The PDK used here is IHP SG13G2 with a modified .lib file: the timing, capacitance and power values were changed, while the .lef, .gds and wire RC files are unchanged. All results below are for the modified .lib, and differ from what the original PDK gives.

**src/rtl/fpga_cfg_sequencer_pkg.sv**
```systemverilog
// rtl/fpga_cfg_sequencer_pkg.sv - shared definitions for the configuration sequencer
// Holds register offsets, CTRL/STATUS bit positions, the column-select width
// and the sequencer FSM state encoding. It has no ports.
package fpga_cfg_sequencer_pkg;

  // Register offsets, taken from wbs_addr_i[3:2]
  localparam logic [1:0] OFF_CTRL   = 2'd0;
  localparam logic [1:0] OFF_STATUS = 2'd1;
  localparam logic [1:0] OFF_DATA   = 2'd2;
  localparam logic [1:0] OFF_LEN    = 2'd3;

  // CTRL bit positions
  localparam int CTRL_START   = 0;
  localparam int CTRL_ABORT   = 1;
  localparam int CTRL_COL_LSB = 8;

  // STATUS bit positions
  localparam int STAT_BUSY    = 0;
  localparam int STAT_DONE    = 1;
  localparam int STAT_OVF     = 2;
  localparam int STAT_LEN_ERR = 3;
  localparam int STAT_LVL_LSB = 4;

  localparam int CONFIG_COL_WIDTH = 2;

  typedef enum logic [2:0] {
    ST_IDLE  = 3'd0,
    ST_FETCH = 3'd1,
    ST_SHIFT = 3'd2,
    ST_SET   = 3'd3,
    ST_DONE  = 3'd4
  } cfg_state_t;

endpackage

```
**src/rtl/fpga_cfg_sequencer_cfg_fifo.sv**
```systemverilog
// rtl/fpga_cfg_sequencer_cfg_fifo.sv - synchronous config-word FIFO
// Ports: clk/rst_n (async active-low reset), push/wdata (dropped when full),
// pop (ignored when empty), flush (empties the FIFO, wins over push/pop),
// rdata (head word, valid while !empty), full, empty, level (entries held).
module cfg_fifo #(
  parameter int DEPTH = 4,
  parameter int WIDTH = 32,
  localparam int AW = $clog2(DEPTH),
  localparam int LW = AW + 1
) (
  input  logic             clk,
  input  logic             rst_n,
  input  logic             push,
  input  logic             pop,
  input  logic             flush,
  input  logic [WIDTH-1:0] wdata,
  output logic [WIDTH-1:0] rdata,
  output logic             full,
  output logic             empty,
  output logic [LW-1:0]    level
);

  logic [WIDTH-1:0] mem [DEPTH];
  logic [LW-1:0]    wptr;
  logic [LW-1:0]    rptr;
  logic             do_push;
  logic             do_pop;

  // Pointers carry one extra wrap bit so level covers 0..DEPTH.
  assign level   = wptr - rptr;
  assign full    = (level == LW'(DEPTH));
  assign empty   = (level == '0);
  assign do_push = push & ~full;
  assign do_pop  = pop & ~empty;
  assign rdata   = mem[rptr[AW-1:0]];

  always_ff @(posedge clk or negedge rst_n) begin
    if (!rst_n) begin
      wptr <= '0;
      rptr <= '0;
    end else if (flush) begin
      wptr <= '0;
      rptr <= '0;
    end else begin
      if (do_push) wptr <= wptr + LW'(1);
      if (do_pop)  rptr <= rptr + LW'(1);
    end
  end

  always_ff @(posedge clk) begin
    if (do_push && !flush) mem[wptr[AW-1:0]] <= wdata;
  end

endmodule

```
**src/rtl/fpga_cfg_sequencer.sv**
```systemverilog
// rtl/fpga_cfg_sequencer.sv - Wishbone-driven serial configuration sequencer
// Ports: wb_clk_i/wb_rst_ni (async active-low reset); Wishbone slave
// wbs_stb_i/wbs_cyc_i/wbs_we_i/wbs_sel_i/wbs_addr_i/wbs_data_i in,
// wbs_ack_o/wbs_data_o out (data is 0 outside ack so regions can be OR-ed);
// config lines cen_o (region enable), shift_o/data_o/set_o (per column).
module fpga_cfg_sequencer
  import fpga_cfg_sequencer_pkg::*;
#(
  parameter int          NUM_COLS   = 4,
  parameter int          FIFO_DEPTH = 4,
  parameter logic [31:0] BASE_ADDR  = 32'h3000_0000,
  parameter int          LEN_W      = 16
) (
  input  logic                wb_clk_i,
  input  logic                wb_rst_ni,
  input  logic                wbs_stb_i,
  input  logic                wbs_cyc_i,
  input  logic                wbs_we_i,
  input  logic [3:0]          wbs_sel_i,
  input  logic [31:0]         wbs_data_i,
  input  logic [31:0]         wbs_addr_i,
  output logic                wbs_ack_o,
  output logic [31:0]         wbs_data_o,
  output logic                cen_o,
  output logic [NUM_COLS-1:0] shift_o,
  output logic [NUM_COLS-1:0] data_o,
  output logic [NUM_COLS-1:0] set_o
);

  localparam int LVL_W = $clog2(FIFO_DEPTH) + 1;

  cfg_state_t state_q, state_d;

  logic                        hit;
  logic                        ack_q;
  logic [1:0]                  offset;
  logic                        wr;
  logic                        wr_ctrl, wr_status, wr_data, wr_len;
  logic                        start_req, abort_req, start_ok, run_abort;
  logic [CONFIG_COL_WIDTH-1:0] col_q, run_col;
  logic [LEN_W-1:0]            len_q, remain_q;
  logic [31:0]                 sr_q;
  logic [5:0]                  bitcnt_q;
  logic                        done_q, ovf_q, len_err_q;
  logic                        fifo_pop, fifo_full, fifo_empty;
  logic [31:0]                 fifo_rdata;
  logic [LVL_W-1:0]            fifo_level;
  logic [NUM_COLS-1:0]         col_onehot;
  logic [31:0]                 status_word;
  logic [31:0]                 rdata;
  logic                        unused_ok;

  // Byte lanes and the low address bits are not decoded: full-word access only.
  assign unused_ok = &{1'b0, wbs_sel_i, wbs_addr_i[1:0]};

  // Bus decode. The ack toggles off after one cycle so a held strobe never
  // sees two consecutive acks; register side effects land on the ack cycle.
  assign hit    = wbs_stb_i & wbs_cyc_i & (wbs_addr_i[31:4] == BASE_ADDR[31:4]);
  assign offset = wbs_addr_i[3:2];

  always_ff @(posedge wb_clk_i or negedge wb_rst_ni) begin
    if (!wb_rst_ni) ack_q <= 1'b0;
    else            ack_q <= hit & ~ack_q;
  end

  assign wbs_ack_o = ack_q;
  assign wr        = ack_q & hit & wbs_we_i;
  assign wr_ctrl   = wr & (offset == OFF_CTRL);
  assign wr_status = wr & (offset == OFF_STATUS);
  assign wr_data   = wr & (offset == OFF_DATA);
  assign wr_len    = wr & (offset == OFF_LEN);

  // Abort in the same word masks start.
  assign start_req = wr_ctrl & wbs_data_i[CTRL_START] & ~wbs_data_i[CTRL_ABORT];
  assign abort_req = wr_ctrl & wbs_data_i[CTRL_ABORT];
  assign run_abort = abort_req & (state_q != ST_IDLE);

  cfg_fifo #(
    .DEPTH (FIFO_DEPTH),
    .WIDTH (32)
  ) u_fifo (
    .clk   (wb_clk_i),
    .rst_n (wb_rst_ni),
    .push  (wr_data),
    .pop   (fifo_pop),
    .flush (run_abort),
    .wdata (wbs_data_i),
    .rdata (fifo_rdata),
    .full  (fifo_full),
    .empty (fifo_empty),
    .level (fifo_level)
  );

  assign col_onehot = NUM_COLS'(1) << run_col;
  assign cen_o      = (state_q != ST_IDLE);

  always_ff @(posedge wb_clk_i or negedge wb_rst_ni) begin
    if (!wb_rst_ni) state_q <= ST_IDLE;
    else            state_q <= state_d;
  end

  always_comb begin
    state_d  = state_q;
    start_ok = 1'b0;
    fifo_pop = 1'b0;
    shift_o  = '0;
    data_o   = '0;
    set_o    = '0;
    case (state_q)
      ST_IDLE: begin
        if (start_req && (len_q != '0)) begin
          start_ok = 1'b1;
          state_d  = ST_FETCH;
        end
      end
      ST_FETCH: begin
        if (!fifo_empty) begin
          fifo_pop = 1'b1;
          state_d  = ST_SHIFT;
        end
      end
      ST_SHIFT: begin
        shift_o = col_onehot;
        if (sr_q[0]) data_o = col_onehot;
        if (bitcnt_q == 6'd1) begin
          state_d = (remain_q == LEN_W'(1)) ? ST_SET : ST_FETCH;
        end
      end
      ST_SET: begin
        set_o   = col_onehot;
        state_d = ST_DONE;
      end
      ST_DONE: state_d = ST_IDLE;
      default: state_d = ST_IDLE;
    endcase
    if (run_abort) begin
      state_d  = ST_IDLE;
      fifo_pop = 1'b0;
    end
  end

  // Datapath. The column of a run comes from the written word itself so that a
  // start carrying a new column uses it immediately.
  always_ff @(posedge wb_clk_i or negedge wb_rst_ni) begin
    if (!wb_rst_ni) begin
      col_q    <= '0;
      len_q    <= '0;
      run_col  <= '0;
      remain_q <= '0;
      sr_q     <= '0;
      bitcnt_q <= '0;
    end else begin
      if (wr_ctrl) col_q <= wbs_data_i[CTRL_COL_LSB +: CONFIG_COL_WIDTH];
      if (wr_len)  len_q <= wbs_data_i[LEN_W-1:0];
      if (start_ok) begin
        run_col  <= wbs_data_i[CTRL_COL_LSB +: CONFIG_COL_WIDTH];
        remain_q <= len_q;
      end else if (fifo_pop) begin
        sr_q     <= fifo_rdata;
        bitcnt_q <= (remain_q >= LEN_W'(32)) ? 6'd32 : remain_q[5:0];
      end else if (state_q == ST_SHIFT) begin
        sr_q     <= sr_q >> 1;
        bitcnt_q <= bitcnt_q - 6'd1;
        remain_q <= remain_q - LEN_W'(1);
      end
    end
  end

  // Sticky flags: write-1-to-clear first, hardware events override.
  always_ff @(posedge wb_clk_i or negedge wb_rst_ni) begin
    if (!wb_rst_ni) begin
      done_q    <= 1'b0;
      ovf_q     <= 1'b0;
      len_err_q <= 1'b0;
    end else begin
      if (wr_status) begin
        if (wbs_data_i[STAT_DONE])    done_q    <= 1'b0;
        if (wbs_data_i[STAT_OVF])     ovf_q     <= 1'b0;
        if (wbs_data_i[STAT_LEN_ERR]) len_err_q <= 1'b0;
      end
      if (wr_data && fifo_full) ovf_q <= 1'b1;
      if (start_req && (state_q == ST_IDLE) && (len_q == '0)) len_err_q <= 1'b1;
      if (start_ok) done_q <= 1'b0;
      if ((state_q == ST_DONE) && !run_abort) done_q <= 1'b1;
    end
  end

  always_comb begin
    status_word                         = '0;
    status_word[STAT_BUSY]              = (state_q != ST_IDLE);
    status_word[STAT_DONE]              = done_q;
    status_word[STAT_OVF]               = ovf_q;
    status_word[STAT_LEN_ERR]           = len_err_q;
    status_word[STAT_LVL_LSB +: 4]      = 4'(fifo_level);
  end

  always_comb begin
    rdata = '0;
    case (offset)
      OFF_CTRL:   rdata[CTRL_COL_LSB +: CONFIG_COL_WIDTH] = col_q;
      OFF_STATUS: rdata = status_word;
      OFF_LEN:    rdata[LEN_W-1:0] = len_q;
      default:    rdata = '0;
    endcase
  end

  assign wbs_data_o = ack_q ? rdata : '0;

endmodule

```
**config.mk**
```make
export PLATFORM = ihp-sg13g2
export DESIGN_NAME = fpga_cfg_sequencer
export DESIGN_NICKNAME = d
export VERILOG_FILES = /design/src/rtl/fpga_cfg_sequencer_pkg.sv /design/src/rtl/fpga_cfg_sequencer_cfg_fifo.sv /design/src/rtl/fpga_cfg_sequencer.sv
export SDC_FILE = /design/constraint.sdc
export NUM_CORES = 1
export LEC_CHECK = 0
export ABC_AREA = 1
export BUFFER_PORTS_ARGS = -buffer_cell sg13g2_buf_2
export CAP_MARGIN = 20
export CORE_MARGIN = 25
export CORE_UTILIZATION = 50
export CTS_BUF_LIST = sg13g2_buf_8
export CTS_CLUSTER_DIAMETER = 150
export CTS_CLUSTER_SIZE = 5
export DETAILED_ROUTE_END_ITERATION = 8
export LIB_FILES = /design/modified/sg13g2_stdcell_typ_1p20V_25C.lib
export PLACE_DENSITY = 0.73
export SYNTH_ARGS = -nofsm -noshare
export SYNTH_HDL_FRONTEND = slang
export SYNTH_HIERARCHICAL = 1
export SYNTH_SLANG_ARGS = --single-unit
```
**constraint.sdc**
```tcl
create_clock -name wb_clk_i -period 1.8 [get_ports wb_clk_i]
set_clock_uncertainty 0.15 [all_clocks]
set_input_delay 0.36 -clock wb_clk_i [delete_from_list [all_inputs] [get_ports wb_clk_i]]
set_output_delay 0.36 -clock wb_clk_i [all_outputs]
set_load 0.05 [all_outputs]
```
**ihp-sg13g2_excerpts/config.mk**
```make
# From ihp-sg13g2/config.mk (excerpt)
# The design's config.mk overrides what is set with ?=.
export DONT_USE_CELLS += \
sg13g2_lgcp_1 \
sg13g2_sighold \
sg13g2_slgcp_1 \
sg13g2_dfrbp_2
export CORE_MARGIN ?= 17.5
export PLACE_DENSITY ?= 0.65
export MIN_ROUTING_LAYER    ?= Metal2
export MAX_ROUTING_LAYER    ?= Metal5
```
**ihp-sg13g2_excerpts/tech.lef**
```lef
# From ihp-sg13g2/lef/sg13g2_tech.lef (excerpt)
LAYER Metal2
  TYPE ROUTING ;
  DIRECTION VERTICAL ;
  PITCH 0.48 ;
  WIDTH 0.20 ;
END Metal2
LAYER Metal3
  TYPE ROUTING ;
  DIRECTION HORIZONTAL ;
  PITCH 0.42 ;
  WIDTH 0.20 ;
END Metal3
LAYER Metal4
  TYPE ROUTING ;
  DIRECTION VERTICAL ;
  PITCH 0.48 ;
  WIDTH 0.20 ;
END Metal4
LAYER Metal5
  TYPE ROUTING ;
  DIRECTION HORIZONTAL ;
  PITCH 0.42 ;
  WIDTH 0.20 ;
END Metal5
# From ihp-sg13g2/lef/sg13g2_stdcell.lef (excerpt)
SITE CoreSite
  CLASS CORE ;
  SIZE 0.48 BY 3.78 ;
END CoreSite
```
**ihp-sg13g2_excerpts/setRC.tcl**
```tcl
# From ihp-sg13g2/setRC.tcl (excerpt)
# kohm/um and pF/um, for estimates until the routed wires are extracted.
set_layer_rc -layer Metal2 -resistance 2.53519E-03 -capacitance 1.69121E-04
set_layer_rc -layer Metal3 -resistance 1.54329E-03 -capacitance 1.82832E-04
set_layer_rc -layer Metal4 -resistance 6.31424E-04 -capacitance 1.66454E-04
set_layer_rc -layer Metal5 -resistance 6.84051E-04 -capacitance 8.57431E-05
set_wire_rc -signal -resistance 2.07259E-03 -capacitance 1.73072E-04
set_wire_rc -clock -resistance 2.48603E-03 -capacitance 1.44812E-04
```
**ihp-sg13g2_excerpts/modified/cells.lib**
```liberty
/* modified .lib (not the original values) */
/* Excerpt of the modified library that the flow read. It holds, for a selection of cell families,
   the type with the most instances after synthesis of the first run. Some cells of the worst setup
   path after layout of the first run are included. Some of that path's arcs have their delay table,
   with only the index points near the path's slews and loads. Where several tables fit an arc's
   edges, the slowest sets its delay; tables that set no delay on this path are left out. Further
   tables are examples, with their first few index points only. Other cells, attributes and tables
   are omitted. */
/* /design/modified/sg13g2_stdcell_typ_1p20V_25C.lib (modified) */
library (sg13g2_stdcell_typ_1p20V_25C) {
  delay_model : table_lookup;
  capacitive_load_unit (1,pf);
  leakage_power_unit : "1pW";
  time_unit : "1ns";
  voltage_unit : "1V";
  nom_voltage : 1.2;
  power_lut_template (POWER_7x7ds1) {
    variable_1 : input_transition_time;
    variable_2 : total_output_net_capacitance;
  }
  lu_table_template (TIMING_DELAY_7x7ds1) {
    variable_1 : input_net_transition;
    variable_2 : total_output_net_capacitance;
  }
  power_lut_template (passive_POWER_7x1ds1) {
    variable_1 : input_transition_time;
  }
  cell (sg13g2_a21o_1) {
    area : 12.7008;
    cell_leakage_power : 397.323;
    pin (X) {
      direction : "output";
      function : "((A1*A2)+B1)";
      timing () {
        related_pin : "A1";
        timing_sense : positive_unate;
        timing_type : combinational;
        cell_rise (TIMING_DELAY_7x7ds1) {
          index_1 ("0.0186, 0.0966");
          index_2 ("0.001, 0.0234, 0.039");
          values ( \
            "0.103384, 0.193869, 0.250205", \
            "0.149303, 0.239948, 0.296257" \
          );
        }
      }
    }
    pin (A1) {
      direction : "input";
      capacitance : 0.00266323;
    }
    pin (A2) {
      direction : "input";
      capacitance : 0.00275119;
    }
    pin (B1) {
      direction : "input";
      capacitance : 0.002579;
    }
  }
  cell (sg13g2_and3_1) {
    area : 12.7008;
    cell_leakage_power : 329.99;
    pin (X) {
      direction : "output";
      function : "(A*B*C)";
      timing () {
        related_pin : "A";
        timing_sense : positive_unate;
        timing_type : combinational;
        cell_rise (TIMING_DELAY_7x7ds1) {
          index_1 ("0.0186, 0.0966");
          index_2 ("0.001, 0.0234, 0.039");
          values ( \
            "0.130356, 0.239987, 0.303733", \
            "0.176465, 0.286836, 0.351" \
          );
        }
      }
    }
    pin (A) {
      direction : "input";
      capacitance : 0.00301751;
    }
    pin (B) {
      direction : "input";
      capacitance : 0.00299215;
    }
    pin (C) {
      direction : "input";
      capacitance : 0.00300175;
    }
  }
  cell (sg13g2_buf_1) {
    area : 7.2576;
    cell_leakage_power : 134.587;
    pin (X) {
      direction : "output";
      function : "A";
    }
    pin (A) {
      direction : "input";
      capacitance : 0.00248973;
    }
  }
  cell (sg13g2_buf_8) {
    area : 23.5872;
    pin (X) {
      direction : "output";
      function : "A";
      timing () {
        related_pin : "A";
        timing_sense : positive_unate;
        timing_type : combinational;
        cell_rise (TIMING_DELAY_7x7ds1) {
          index_1 ("0.0186, 0.0966");
          index_2 ("0.001, 0.1872, 0.312");
          values ( \
            "0.0519595, 0.119701, 0.160498", \
            "0.087121, 0.155956, 0.196614" \
          );
        }
      }
    }
    pin (A) {
      direction : "input";
      capacitance : 0.00942236;
    }
  }
  cell (sg13g2_dfrbpq_1) {
    area : 48.9888;
    cell_leakage_power : 775.984;
    pin (Q) {
      direction : "output";
      function : "IQ";
    }
    pin (CLK) {
      direction : "input";
      capacitance : 0.00329592;
      internal_power () {
        rise_power (passive_POWER_7x1ds1) {
          index_1 ("0.0186, 0.0966, 0.174");
          values ( \
            "0.0133666, 0.0128992, 0.0129311" \
          );
        }
      }
    }
    pin (D) {
      direction : "input";
      capacitance : 0.00168935;
    }
    pin (RESET_B) {
      direction : "input";
      capacitance : 0.00605313;
    }
    ff (IQ,IQN) {
      clear : "RESET_B'";
      clocked_on : "CLK";
      next_state : "D";
    }
  }
  cell (sg13g2_dfrbpq_2) {
    area : 50.8032;
    pin (Q) {
      direction : "output";
      function : "IQ";
      timing () {
        related_pin : "CLK";
        timing_sense : non_unate;
        timing_type : rising_edge;
        cell_rise (TIMING_DELAY_7x7ds1) {
          index_1 ("0.0186, 0.0966");
          index_2 ("0.001, 0.0468");
          values ( \
            "0.252893, 0.36126", \
            "0.309592, 0.417945" \
          );
        }
      }
    }
    pin (CLK) {
      direction : "input";
      capacitance : 0.00330708;
    }
    pin (D) {
      direction : "input";
      capacitance : 0.0016937;
    }
    pin (RESET_B) {
      direction : "input";
      capacitance : 0.00610556;
    }
    ff (IQ,IQN) {
      clear : "RESET_B'";
      clocked_on : "CLK";
      next_state : "D";
    }
  }
  cell (sg13g2_inv_1) {
    area : 5.4432;
    cell_leakage_power : 99.5451;
    pin (Y) {
      direction : "output";
      function : "!(A)";
    }
    pin (A) {
      direction : "input";
      capacitance : 0.00332624;
    }
  }
  cell (sg13g2_inv_2) {
    area : 7.2576;
    pin (Y) {
      direction : "output";
      function : "!(A)";
      timing () {
        related_pin : "A";
        timing_sense : negative_unate;
        timing_type : combinational;
        cell_rise (TIMING_DELAY_7x7ds1) {
          index_1 ("0.0186, 0.0966, 0.174");
          index_2 ("0.001, 0.0468");
          values ( \
            "0.0169877, 0.080087", \
            "0.0319803, 0.12038", \
            "0.0392602, 0.1521" \
          );
        }
      }
    }
    pin (A) {
      direction : "input";
      capacitance : 0.00658286;
    }
  }
  cell (sg13g2_nand2_1) {
    area : 7.2576;
    cell_leakage_power : 172.241;
    pin (Y) {
      direction : "output";
      function : "!(A*B)";
      timing () {
        related_pin : "B";
        timing_sense : negative_unate;
        timing_type : combinational;
        cell_fall (TIMING_DELAY_7x7ds1) {
          index_1 ("0.0186, 0.0966, 0.174");
          index_2 ("0.001, 0.0234");
          values ( \
            "0.0291005, 0.106385", \
            "0.0495464, 0.137", \
            "0.0613961, 0.162978" \
          );
        }
      }
      internal_power () {
        related_pin : "B";
        rise_power (POWER_7x7ds1) {
          index_1 ("0.0186, 0.0966");
          index_2 ("0.001, 0.0234");
          values ( \
            "0.00138107, 0.00148553", \
            "0.00127306, 0.00138915" \
          );
        }
      }
    }
    pin (A) {
      direction : "input";
      capacitance : 0.00360741;
    }
    pin (B) {
      direction : "input";
      capacitance : 0.00372265;
    }
  }
  cell (sg13g2_nand2_2) {
    area : 10.8864;
    pin (Y) {
      direction : "output";
      function : "!(A*B)";
      timing () {
        related_pin : "A";
        timing_sense : negative_unate;
        timing_type : combinational;
        cell_fall (TIMING_DELAY_7x7ds1) {
          index_1 ("0.0186, 0.0966, 0.174");
          index_2 ("0.001, 0.0468");
          values ( \
            "0.02304, 0.106644", \
            "0.0403913, 0.141005", \
            "0.0501813, 0.17085" \
          );
        }
      }
    }
    pin (A) {
      direction : "input";
      capacitance : 0.00698952;
    }
    pin (B) {
      direction : "input";
      capacitance : 0.00714141;
    }
  }
  cell (sg13g2_nand3_1) {
    area : 9.072;
    pin (Y) {
      direction : "output";
      function : "!(A*B*C)";
      timing () {
        related_pin : "A";
        timing_sense : negative_unate;
        timing_type : combinational;
        cell_rise (TIMING_DELAY_7x7ds1) {
          index_1 ("0.0186, 0.0966, 0.174, 0.3294");
          index_2 ("0.001, 0.0234");
          values ( \
            "0.0212634, 0.0741914", \
            "0.0409142, 0.109865", \
            "0.0506653, 0.138214", \
            "0.0634688, 0.182387" \
          );
        }
      }
    }
    pin (A) {
      direction : "input";
      capacitance : 0.00359971;
    }
    pin (B) {
      direction : "input";
      capacitance : 0.00376186;
    }
    pin (C) {
      direction : "input";
      capacitance : 0.00372396;
    }
  }
  cell (sg13g2_nor2_1) {
    area : 7.2576;
    cell_leakage_power : 136.824;
    pin (Y) {
      direction : "output";
      function : "!(A+B)";
      timing () {
        related_pin : "A";
        timing_sense : negative_unate;
        timing_type : combinational;
        cell_rise (TIMING_DELAY_7x7ds1) {
          index_1 ("0.0186, 0.0966");
          index_2 ("0.001, 0.0234");
          values ( \
            "0.0465622, 0.191938", \
            "0.0728278, 0.226484" \
          );
        }
      }
    }
    pin (A) {
      direction : "input";
      capacitance : 0.0035576;
    }
    pin (B) {
      direction : "input";
      capacitance : 0.0034153;
    }
  }
  cell (sg13g2_o21ai_1) {
    area : 9.072;
    cell_leakage_power : 257.079;
    pin (Y) {
      direction : "output";
      function : "!((A1+A2)*B1)";
      timing () {
        related_pin : "B1";
        timing_sense : negative_unate;
        timing_type : combinational;
        when : "(!A1 * A2)";
        cell_rise (TIMING_DELAY_7x7ds1) {
          index_1 ("0.0186, 0.0966");
          index_2 ("0.001, 0.0234, 0.039");
          values ( \
            "0.0390548, 0.154756, 0.232665", \
            "0.0744881, 0.219411, 0.299015" \
          );
        }
      }
      internal_power () {
        related_pin : "B1";
        rise_power (POWER_7x7ds1) {
          index_1 ("0.0186, 0.0966");
          index_2 ("0.001, 0.0234, 0.039");
          values ( \
            "0.00195054, 0.00254204, 0.00253326", \
            "0.0017739, 0.00227019, 0.00231508" \
          );
        }
      }
    }
    pin (A1) {
      direction : "input";
      capacitance : 0.00418072;
    }
    pin (A2) {
      direction : "input";
      capacitance : 0.00414234;
    }
    pin (B1) {
      direction : "input";
      capacitance : 0.00397994;
    }
  }
  cell (sg13g2_tiehi) {
    area : 7.2576;
    cell_leakage_power : 106.261;
    pin (L_HI) {
      direction : "output";
      function : "1";
    }
  }
  cell (sg13g2_xnor2_1) {
    area : 14.5152;
    cell_leakage_power : 444.069;
    pin (Y) {
      direction : "output";
      function : "!(A^B)";
      timing () {
        related_pin : "A";
        timing_sense : non_unate;
        timing_type : combinational;
        cell_rise (TIMING_DELAY_7x7ds1) {
          index_1 ("0.0186, 0.0966");
          index_2 ("0.001, 0.0234");
          values ( \
            "0.0543961, 0.186415", \
            "0.0819378, 0.218583" \
          );
        }
      }
    }
    pin (A) {
      direction : "input";
      capacitance : 0.00652128;
    }
    pin (B) {
      direction : "input";
      capacitance : 0.00590244;
    }
  }
}
```
The following results are with the modified .lib, not the original.
# Word level (Yosys, flattened, before mapping)
# Memory sizes are Yosys's and may differ from the RTL's.
# Cells that the tools add are included.
[totals]
out_inout_bits = 46
mem_count = 1
elab_cells = 128
reg_bits = 87
inputBits = 73
ramBits = 128
[mem_list]
columns = ["name", "words", "word_bits", "rd", "rd_clocked_by_memory_dff", "wr", "line_no", "rtl"]
rows = [
  ["u_fifo.mem", 4, 32, 1, 0, 1, "fpga_cfg_sequencer_cfg_fifo.sv:23", "logic [WIDTH-1:0] mem [DEPTH];"],
]
[classes]
n_mux = 43
magnitude_cmp = 1
n_eq_ne = 15
shifts = 1
n_reduce_logical = 29
bitwise_logic = 20
n_addsub = 5
[ops]
columns = ["cell", "count"]
rows = [
  ["2-to-1 mux 16 bit", 4],
  ["2-to-1 mux 32 bit", 2],
  ["== test 28 x 26 -> 1 bit (second input constant)", 1],
  ["2-to-1 mux 3 bit", 8],
  ["2-to-1 mux 6 bit", 4],
  ["2-to-1 mux 1 bit", 17],
  ["== test 16 x 1 -> 1 bit (second input constant)", 1],
  ["greater-or-equal comparator 16 x 6 -> 1 bit (second input constant)", 1],
  ["zero test 16 bit", 1],
  ["2-to-1 mux 4 bit", 4],
  ["one-hot mux 8 bit (2 select lines)", 1],
  ["nonzero test 16 bit", 1],
  ["nonzero test 2 bit", 8],
  ["subtractor 16 x 1 -> 16 bit (second input constant)", 1],
  ["bitwise AND 1 bit", 15],
  ["one-hot mux 3 bit (4 select lines)", 1],
  ["AND reduction 2 bit", 5],
  ["!= test 3 x 2 -> 1 bit (second input constant)", 3],
  ["nonzero test 3 bit", 3],
  ["adder 3 x 1 -> 3 bit (second input constant)", 2],
  ["== test 3 x 2 -> 1 bit (second input constant)", 2],
  ["== test 3 bit (second input constant)", 2],
  ["== test 6 x 1 -> 1 bit (second input constant)", 1],
  ["logical AND 1 bit", 6],
  ["14 further kinds", 20],
]

# Depth between registers and ports, before layout
# Gate-level depths: netlist of the first run.
[depth]
depth_word = 12
ltp_mapped = 19

# Cells and area by module
# Netlist of the first run, hierarchy kept.
[modules_own_cells]
columns = ["mod", "seq_area_each_um2", "cells_each", "instances", "area_per_inst_um2"]
rows = [
  ["cfg_fifo", 6564.5, 870, 1, 12446.8],
  ["fpga_cfg_sequencer", 3968.1, 712, 1, 9101.0],
]

# Worst setup path before layout of the first run
# OpenSTA, ideal clock, no wires.
[synth_timing]
path_kind = "register to output"
from = "register state_q[2]"
to = "output port data_o[2]"
stages_incl_launch_ff = 7
path_buffers = 2
required_time_ps = 1290
slack_ps = -627
arrival_time_ps = 1917
path_cell_list = "dfrbpq_1 > nor2_1 > nand2_1 > buf_1 > buf_2 > nor3_1 > nor2b_1"
[synth_via]
elab_chain_len = 2
[synth_rtl]
columns = ["element", "line_no", "rtl"]
rows = [
  ["start: declaration", "fpga_cfg_sequencer.sv:32", "cfg_state_t state_q, state_d;"],
  ["start signal: assignment", "fpga_cfg_sequencer.sv:99", "else state_q <= state_d;"],
  ["== test 3 x 2 -> 1 bit", "fpga_cfg_sequencer.sv:109", "case (state_q)"],
  ["2-to-1 mux 4 bit", "fpga_cfg_sequencer.sv:109", ""],
  ["end: declaration", "fpga_cfg_sequencer.sv:26", "output logic [NUM_COLS-1:0] data_o,"],
]
# Every way passes these cells.

# Final worst setup path of the first run
[layout_timing]
from = "register u_fifo.rptr[1]"
to = "output port wbs_data_o[6]"
[layout_via]
elab_chain_len = 3
[layout_rtl]
columns = ["element", "line_no", "rtl"]
rows = [
  ["start: declaration", "fpga_cfg_sequencer_cfg_fifo.sv:25", "logic [LW-1:0] rptr;"],
  ["start signal: assignment", "fpga_cfg_sequencer_cfg_fifo.sv:46", "if (do_pop) rptr <= rptr + LW'(1);"],
  ["subtractor 3 bit", "fpga_cfg_sequencer_cfg_fifo.sv:30", "assign level = wptr - rptr;"],
  ["named net fifo_level[2]", "fpga_cfg_sequencer.sv:47", "logic [LVL_W-1:0] fifo_level;"],
  ["one-hot mux 8 bit (2 select lines)", "fpga_cfg_sequencer.sv:199", "case (offset)"],
  ["2-to-1 mux 16 bit", "fpga_cfg_sequencer.sv:207", "assign wbs_data_o = ack_q ? rdata : '0;"],
  ["end: declaration", "fpga_cfg_sequencer.sv:23", "output logic [31:0] wbs_data_o,"],
]
# The timed path passes the listed nets, and every way through them passes these cells.

# Use of the excerpt's cells after synthesis of the first run
[synth_cells_by_type]
columns = ["cell_type", "count", "area_um2"]
rows = [
  ["nand2_1", 537, 3897.3],
  ["dfrbpq_1", 215, 10532.6],
  ["nand3_1", 197, 1787.2],
  ["inv_1", 177, 963.4],
  ["o21ai_1", 132, 1197.5],
  ["nor2_1", 81, 587.9],
  ["buf_1", 54, 391.9],
  ["buf_8", 17, 401.0],
  ["nand2_2", 7, 76.2],
  ["xnor2_1", 5, 72.6],
  ["a21o_1", 5, 63.5],
  ["inv_2", 4, 29.0],
  ["and3_1", 1, 12.7],
  ["tiehi", 1, 7.3],
  ["other types (16)", 149, 1527.7],
  ["total", 1582, 21547.8],
]

# Slew, load and delay along the final worst setup path of the first run
# Loads are pin plus wire capacitance. Wire resistance can move a delay away from a plain table lookup.
[layout_launch]
path_kind = "register to output"
launch_clk_at_ns = 0.2743
[layout_path_arcs]
columns = ["cell_type", "pins", "edges", "input_wire_delay_ns", "input_transition_ns", "load_pF", "cell_delay_ns", "t_out_ns"]
rows = [
  ["dfrbpq_2", "CLK to Q", "rise to rise", 0.0000, 0.0294, 0.0240, 0.3150, 0.5893],
  ["inv_4", "A to Y", "rise to fall", 0.0004, 0.0913, 0.0107, 0.0376, 0.6274],
  ["nand2_2", "A to Y", "fall to rise", 0.0001, 0.0247, 0.0162, 0.0369, 0.6643],
  ["nand3_1", "C to Y", "rise to fall", 0.0002, 0.0418, 0.0180, 0.1399, 0.8044],
  ["nand3_1", "A to Y", "fall to rise", 0.0003, 0.1392, 0.0126, 0.0872, 0.8919],
  ["nand2_2", "A to Y", "rise to fall", 0.0001, 0.0693, 0.0151, 0.0635, 0.9554],
  ["inv_2", "A to Y", "fall to rise", 0.0001, 0.0518, 0.0046, 0.0292, 0.9847],
  ["nand2_1", "B to Y", "rise to fall", 0.0000, 0.0218, 0.0069, 0.0505, 1.0352],
  ["o21ai_1", "B1 to Y", "fall to rise", 0.0001, 0.0458, 0.0046, 0.0719, 1.1072],
  ["buf_2", "A to X", "rise to rise", 0.0000, 0.1270, 0.0189, 0.1217, 1.2289],
  ["buf_8", "A to X", "rise to rise", 0.0005, 0.0480, 0.0531, 0.0838, 1.3132],
]
[layout_path_end]
arrival_time_ns = 1.3143
required_time_ns = 1.2900
slack_ns = -0.0243

The following results are with the modified .lib, not the original.
==> metrics.cfg, run 1 <==
[cts]
cts_sinks = 215
ctsHoldBuffers = 0
clk_latency_ns = 0.27
path_clk_slew_ns = 0.03
cts_max_path_buffers = 3
cts_tree = built
htree_levels = 3
cts_buffers = 52
cts_root_buf = buf_8

[floorplanning]
dieArea_um2 = 66400
io-pin-count = 119
die_x_um = 258
coreArea_um2 = 42200
initial_core_util_pct = 51.0
die_h_um = 258
n_tap_cell = 0
std_cell_rows = 54

[global_routing]
grtUsageTotal_pct = 9.37
grt_pass1_wl_mm = 73.7
grt_pass1_vias = 11200
antenna_found_initial = 0
gr-total-overflow = 0
grt_start_max_net_pins = 9

[placement]
gp_congestion = 0.516
place_hpwl_mm = 36.6
numPortBuffers = 96
pre_cts_ws_ns = -0.356

[finish]
final_cell_mix = 424 x nand2_1, 207 x dfrbpq_1, 197 x nand3_1
nets = 2165
utilization_pct = 68.1
n_fill_cell = 2047
final_common_cell = nand2_1
area_growth_pct = 33.4
antenna_cells = 0
layout-drive-gt1-share_pct = 22.0

[routing]
ant_nets = 0
finalWirelength_mm = 48.9
drtIter0Drc = 688
drc = 0
vias = 11400
drtPass1Iterations = 4
post_drt_wl_per_cell_um = 23.2
vias_per_cell = 5.44

[setup_path]
rr_worst_depth = 14
crit_type = flip-flop to output port
reg2reg_from = u_fifo/rptr[1]
critPathLaunch = u_fifo/rptr[1]
endpoint = wbs_data_o[6]
rr_endpoint = u_fifo/mem[2][4]
critical_path_arrival_ns = 1.31
endpoint_kind = output port
path_max_fanout = 4
r2r_slack_ns = 0.02
worstPathRequired_ns = 1.29
start_kind = flip-flop

[timing]
slew_viol_final = 0
max_freq_mhz = 548
period_needed_ns = 1.82
finalCritPeriodShare_pct = 101
tightestPinTransition_ns = 0.262
rsz0062_at_grt = yes
setup_viol = 2
setup_tns_ns = -0.0261
fanout_violations = 0
finalHoldViolCount = 0
layout_setup_ws_ns = -0.0243
maxSlewHeadroom_pct = 89.6

[synthesis]
syn_area_um2 = 21500
syn_inst = 1582
yosysWarnings = 4
synth_seq_area_share_pct = 48.9
yosysUniqueCellTypes = 30
ys_ff_latch = 215
syn_area_per_cell_um2 = 13.6

[outcome]
violations = setup timing
status = finished, violations left

[job]
cap_violations = 0

[pwr]
vdd_ir_drop_max_mv = 10.4
switching_share_pct = 14.3
p_int_mw = 10.5
switchingPower_mw = 1.76
p_total_mw = 12.3
combPwrFrac_pct = 2.4
seqPwrFrac_pct = 61.8
p_leak_nw = 1820
power.density_nw_per_um2 = 426
clkPwrFrac_pct = 35.8

[min_path]
hp-class = input port to flip-flop

[cells in the mapped netlist, drive strengths merged]
master	count	area [µm²]
nor2b	9	92.5
nand3b	6	76.2
nand3	197	1790
inv	185	1040
nor2	92	708
nand4	17	185
nor4	5	54.4
a21oi	2	18.1
tiehi	1	7.26
nor3	12	109
and3	1	12.7
and2	1	9.07
dfrbpq	215	10500
buf	101	1110
a21o	5	63.5
nand2b	47	426
tielo	1	7.26
nand2	544	3970
xor2	4	58.1
o21ai	132	1200
xnor2	5	72.6
[through the flow]
step	cell area (µm²)	instances	hold WS, ns
after floorplan	23000	1724	0.216
after global placement	25300	1982	0.231
after detailed placement	25300	1982	0.233
after CTS	27000	2065	0.108
after global routing	28800	2104	0.105
final	28800	2104	0.131
[how the worst min path moves through the flow]
stage	from	to	slack (ns)	cells after the start
CTS	wbs_data_i[20]	u_fifo/mem[2][20]	0.11	3
detailed placement	u_fifo/mem[1][17]	u_fifo/mem[1][17]	0.23	2
global route	wbs_data_i[23]	u_fifo/mem[2][23]	0.11	3
finish	wbs_data_i[29]	u_fifo/mem[2][29]	0.13	3
floorplan	sr_q[31]	sr_q[31]	0.22	2
global placement	u_fifo/mem[3][10]	u_fifo/mem[3][10]	0.23	2
[flip-flops by register name, indices dropped and copies added, names as in the netlist, 2 cells and up]
name	count
col_q	2
sr_q	32
remain_q	16
run_col	2
bitcnt_q	6
state_q	3
len_q	16
u_fifo/rptr	3
u_fifo/mem	128
u_fifo/wptr	3
[final cells by class]
class	instances	area, µm²	share of cell area [%]
Tie cell	144	1050	3.63
Multi-Input combinational cell	1079	9340	32.5
Sequential cell	215	10500	36.7
Clock inverter	9	49.0	0.170
Timing Repair Buffer	415	5330	18.6
Clock buffer	57	1340	4.68
Inverter	185	1090	3.79
[per-layer routing]
metal | global-route usage [%] | routed length, µm
Metal3 | 14.3 | 20200
Metal2 | 24.1 | 27000
Metal5 | 0 | 10
Metal4 | 0.0461 | 1650
[repair_timing]
action | 4_1_cts | 5_1_grt
pin swaps | 11 | 68
setup buffers | 17 | 42
gates resized for setup | 21 | 213
setup endpoints to repair | 121 | 192
hold endpoints to repair | 0 | 0
cloned | 0 | 0
[worst max-delay path, cell delays in order, from the launching register on]
cell	delay [ns]
dfrbpq_2	0.32
inv_4	0.04
nand2_2	0.04
nand3_1	0.14
nand3_1	0.09
nand2_2	0.06
inv_2	0.03
nand2_1	0.05
o21ai_1	0.07
buf_2	0.12
buf_8	0.08
[logic make-up after synthesis]
| logic type | synth area share (%) |
|---|---|
| and+or+nand+nor | 34.5 |
| DFF | 48.9 |
| buffers and inverters | 10.0 |
| AOI/OAI and AO/OA | 5.94 |
| other | 0.0674 |
| xor gates and xnor gates | 0.606 |
[power by group through the flow]
stage	logic, mW	clock network, mW	registers [mW]
CTS	0.262	4.40	7.58
global placement	0.257	0	7.64
floorplan	0.0916	0	7.64
detailed placement	0.261	0	7.64
global route	0.314	4.59	7.58
finish	0.288	4.39	7.58
Note: power is estimated with default switching activity, not from simulation.
==> run 2: changes to the inputs <==
GPL_TIMING_DRIVEN = 0   (was unset)
The following results are with the modified .lib, not the original.
==> run 2 against run 1 <==
Against the previous run:
- the flow still finishes with violations (setup timing)
- sequential share of layout area fell by 1.8 points
- clock-buffer cell count did not move
- register-to-register slack got worse by 0.16 ns
==> metrics.cfg, run 2 (same netlist as run 1, synthesis figures left out) <==
[outcome]
status = finished, violations left
violations = setup timing

[cts]
clk_latency_ns = 0.27  ; about the same
cts_root_buf = buf_8
path_clk_slew_ns = 0.03  ; about the same
cts_sinks = 215  ; unchanged
cts_buffers = 52  ; unchanged
cts_tree = built
cts_max_path_buffers = 3  ; unchanged
htree_levels = 3  ; unchanged
ctsHoldBuffers = 0  ; unchanged

[timing]
tightestPinTransition_ns = 0.471  ; +0.209 ns
finalHoldViolCount = 0  ; unchanged
fanout_violations = 0  ; unchanged
layout_setup_ws_ns = -0.217  ; -0.193 ns
maxSlewHeadroom_pct = 81.2  ; -8.3 points
period_needed_ns = 2.02  ; +0.193 ns
max_freq_mhz = 496  ; -9.6%
rsz0062_at_grt = yes
slew_viol_final = 0  ; unchanged
setup_viol = 166  ; +164
finalCritPeriodShare_pct = 112  ; +11 points

[finish]
final_cell_mix = 351 x nand2_1, 206 x dfrbpq_1, 197 x nand3_1
layout-drive-gt1-share_pct = 26.5  ; +4.6 points
largest_reg_flops = 128  ; unchanged
area_growth_pct = 40.5
final_common_cell = nand2_1
antenna_cells = 0  ; unchanged
utilization_pct = 71.7  ; +3.6 points
stdcell_count = 2099  ; -0.24%
nets = 2160  ; -0.23%

[setup_path]
critical_path_arrival_ns = 1.51  ; +0.20 ns
path_max_fanout = 3  ; -1
endpoint_kind = output port
start_kind = flip-flop
r2r_slack_ns = -0.14  ; -0.16 ns
worstPathRequired_ns = 1.29  ; about the same
crit_type = flip-flop to output port

[global_routing]
grt_pass1_wl_mm = 81.3  ; +10%
antenna_found_initial = 0  ; unchanged
grtUsageTotal_pct = 10.5  ; +1.2 points
gr-total-overflow = 0  ; unchanged
grt_pass1_vias = 11600  ; +4.0%
grt_start_max_net_pins = 9  ; unchanged

[routing]
drtIter0Drc = 846  ; +23%
vias = 12000  ; +4.8%
ant_nets = 0  ; unchanged
drc = 0  ; unchanged
drtPass1Iterations = 5  ; +1
vias_per_cell = 5.71  ; +5.0%
post_drt_wl_per_cell_um = 26.8  ; +15%
finalWirelength_mm = 56.2  ; +15%

[floorplanning]
n_tap_cell = 0  ; unchanged
coreArea_um2 = 42200  ; unchanged
std_cell_rows = 54  ; unchanged
initial_core_util_pct = 51.0  ; unchanged
die_x_um = 258  ; unchanged
dieArea_um2 = 66400  ; unchanged
io-pin-count = 119  ; unchanged
die_h_um = 258  ; unchanged

[placement]
gp_congestion = 0.515  ; -0.25%
numPortBuffers = 96  ; unchanged
place_hpwl_mm = 38.9  ; +6.2%
dp_cells = 1912  ; -3.5%

[pwr]
vdd_ir_drop_max_mv = 11.4  ; +9.7%
power.density_nw_per_um2 = 406  ; -4.8%
p_leak_nw = 1740  ; -4.6%

[job]
cap_violations = 0  ; unchanged

[min_path]
hp-class = input port to flip-flop

run 2: changes by cell type in the layout (fill, tap and decap cells not counted), moves of 2 or more:
cell     delta
buf_8       +8
buf_4       -2
nand2_1    -73
buf_16     +31
inv_4       -2
inv_1       -4
inv_2       +5
buf_1      -21
buf_2      -21
nand2_2    +73
run 2: stage by stage:
| step | setup TNS, ns | hold WS, ns | power [mW] | cell area (µm²) | setup WS [ns] |
|---|---|---|---|---|---|
| CTS | -2.10 | 0.105 | 12.2 | 28200 | -0.0954 |
| global route | -22.57 | 0.105 | 12.5 | 30300 | -0.281 |
| detailed placement | -114.71 | 0.234 | 7.89 | 24500 | -0.973 |
| finish | -10.33 | 0.133 | 12.3 | 30300 | -0.217 |
| floorplan | -0.894 | 0.216 | 7.74 | 23000 | -0.0500 |
| global placement | -83.86 | 0.231 | 7.88 | 23800 | -0.410 |
run 2: cell type report:
| cell class | instances | area (µm²) |
|---|---|---|
| Buffer | 98 | 1800 |
| Multi-Input combinational cell | 1079 | 9610 |
| Inverter | 185 | 1120 |
| Tie cell | 144 | 1050 |
| Timing Repair Buffer | 312 | 4760 |
| Fill cell | 1862 | 12000 |
| Clock inverter | 9 | 49.0 |
| Sequential cell | 215 | 10500 |
| Clock buffer | 57 | 1340 |
run 2: worst max-delay path: stages, from the launching register on:
cell and delay (ns):
dfrbpq_1 0.27, buf_8 0.08, buf_8 0.06, nand2_2 0.03
buf_1 0.07, buf_1 0.10, nand2_1 0.07, nand2_2 0.04
nand2_2 0.06, inv_2 0.04, nand2_2 0.04, o21ai_1 0.14
buf_4 0.21
run 2: path summary, 6_finish.rpt:
check / start / endpoint / cells past startpoint
max in group asynchronous: wb_rst_ni / bitcnt_q[5] / 5
worst min register to register: u_fifo/mem[2][25] / u_fifo/mem[2][25] / 2
worst max-delay path: u_fifo/wptr[1] / wbs_data_o[6] / 12
worst min-delay path: wbs_data_i[26] / u_fifo/mem[2][26] / 3
worst max register to register: u_fifo/wptr[1] / sr_q[26] / 20
min in group asynchronous: wb_rst_ni / sr_q[15] / 3
run 2: routing by layer:
layer / vias up / wire [µm] / GRT usage (%)
Metal1: 6025 / - / -
Metal2: 5457 / 29100 / 26.2
Metal3: 496 / 23400 / 16.5
Metal4: 12 / 3620 / 0.474
Metal5: - / 108 / 0
run 2: timing repair:
item | 4_1_cts | 5_1_grt
setup endpoints to repair | 192 | 213
resized for setup | 266 | 212
setup buffers | 90 | 58
cloned | 0 | 0
pin swaps | 50 | 75
run 2: power by group:
group / switching [mW] / internal (mW)
clock network: 1.59 / 2.83
logic: 0.200 / 0.0897
registers: 0.0000000000695 / 7.58
total: 1.79 / 10.5
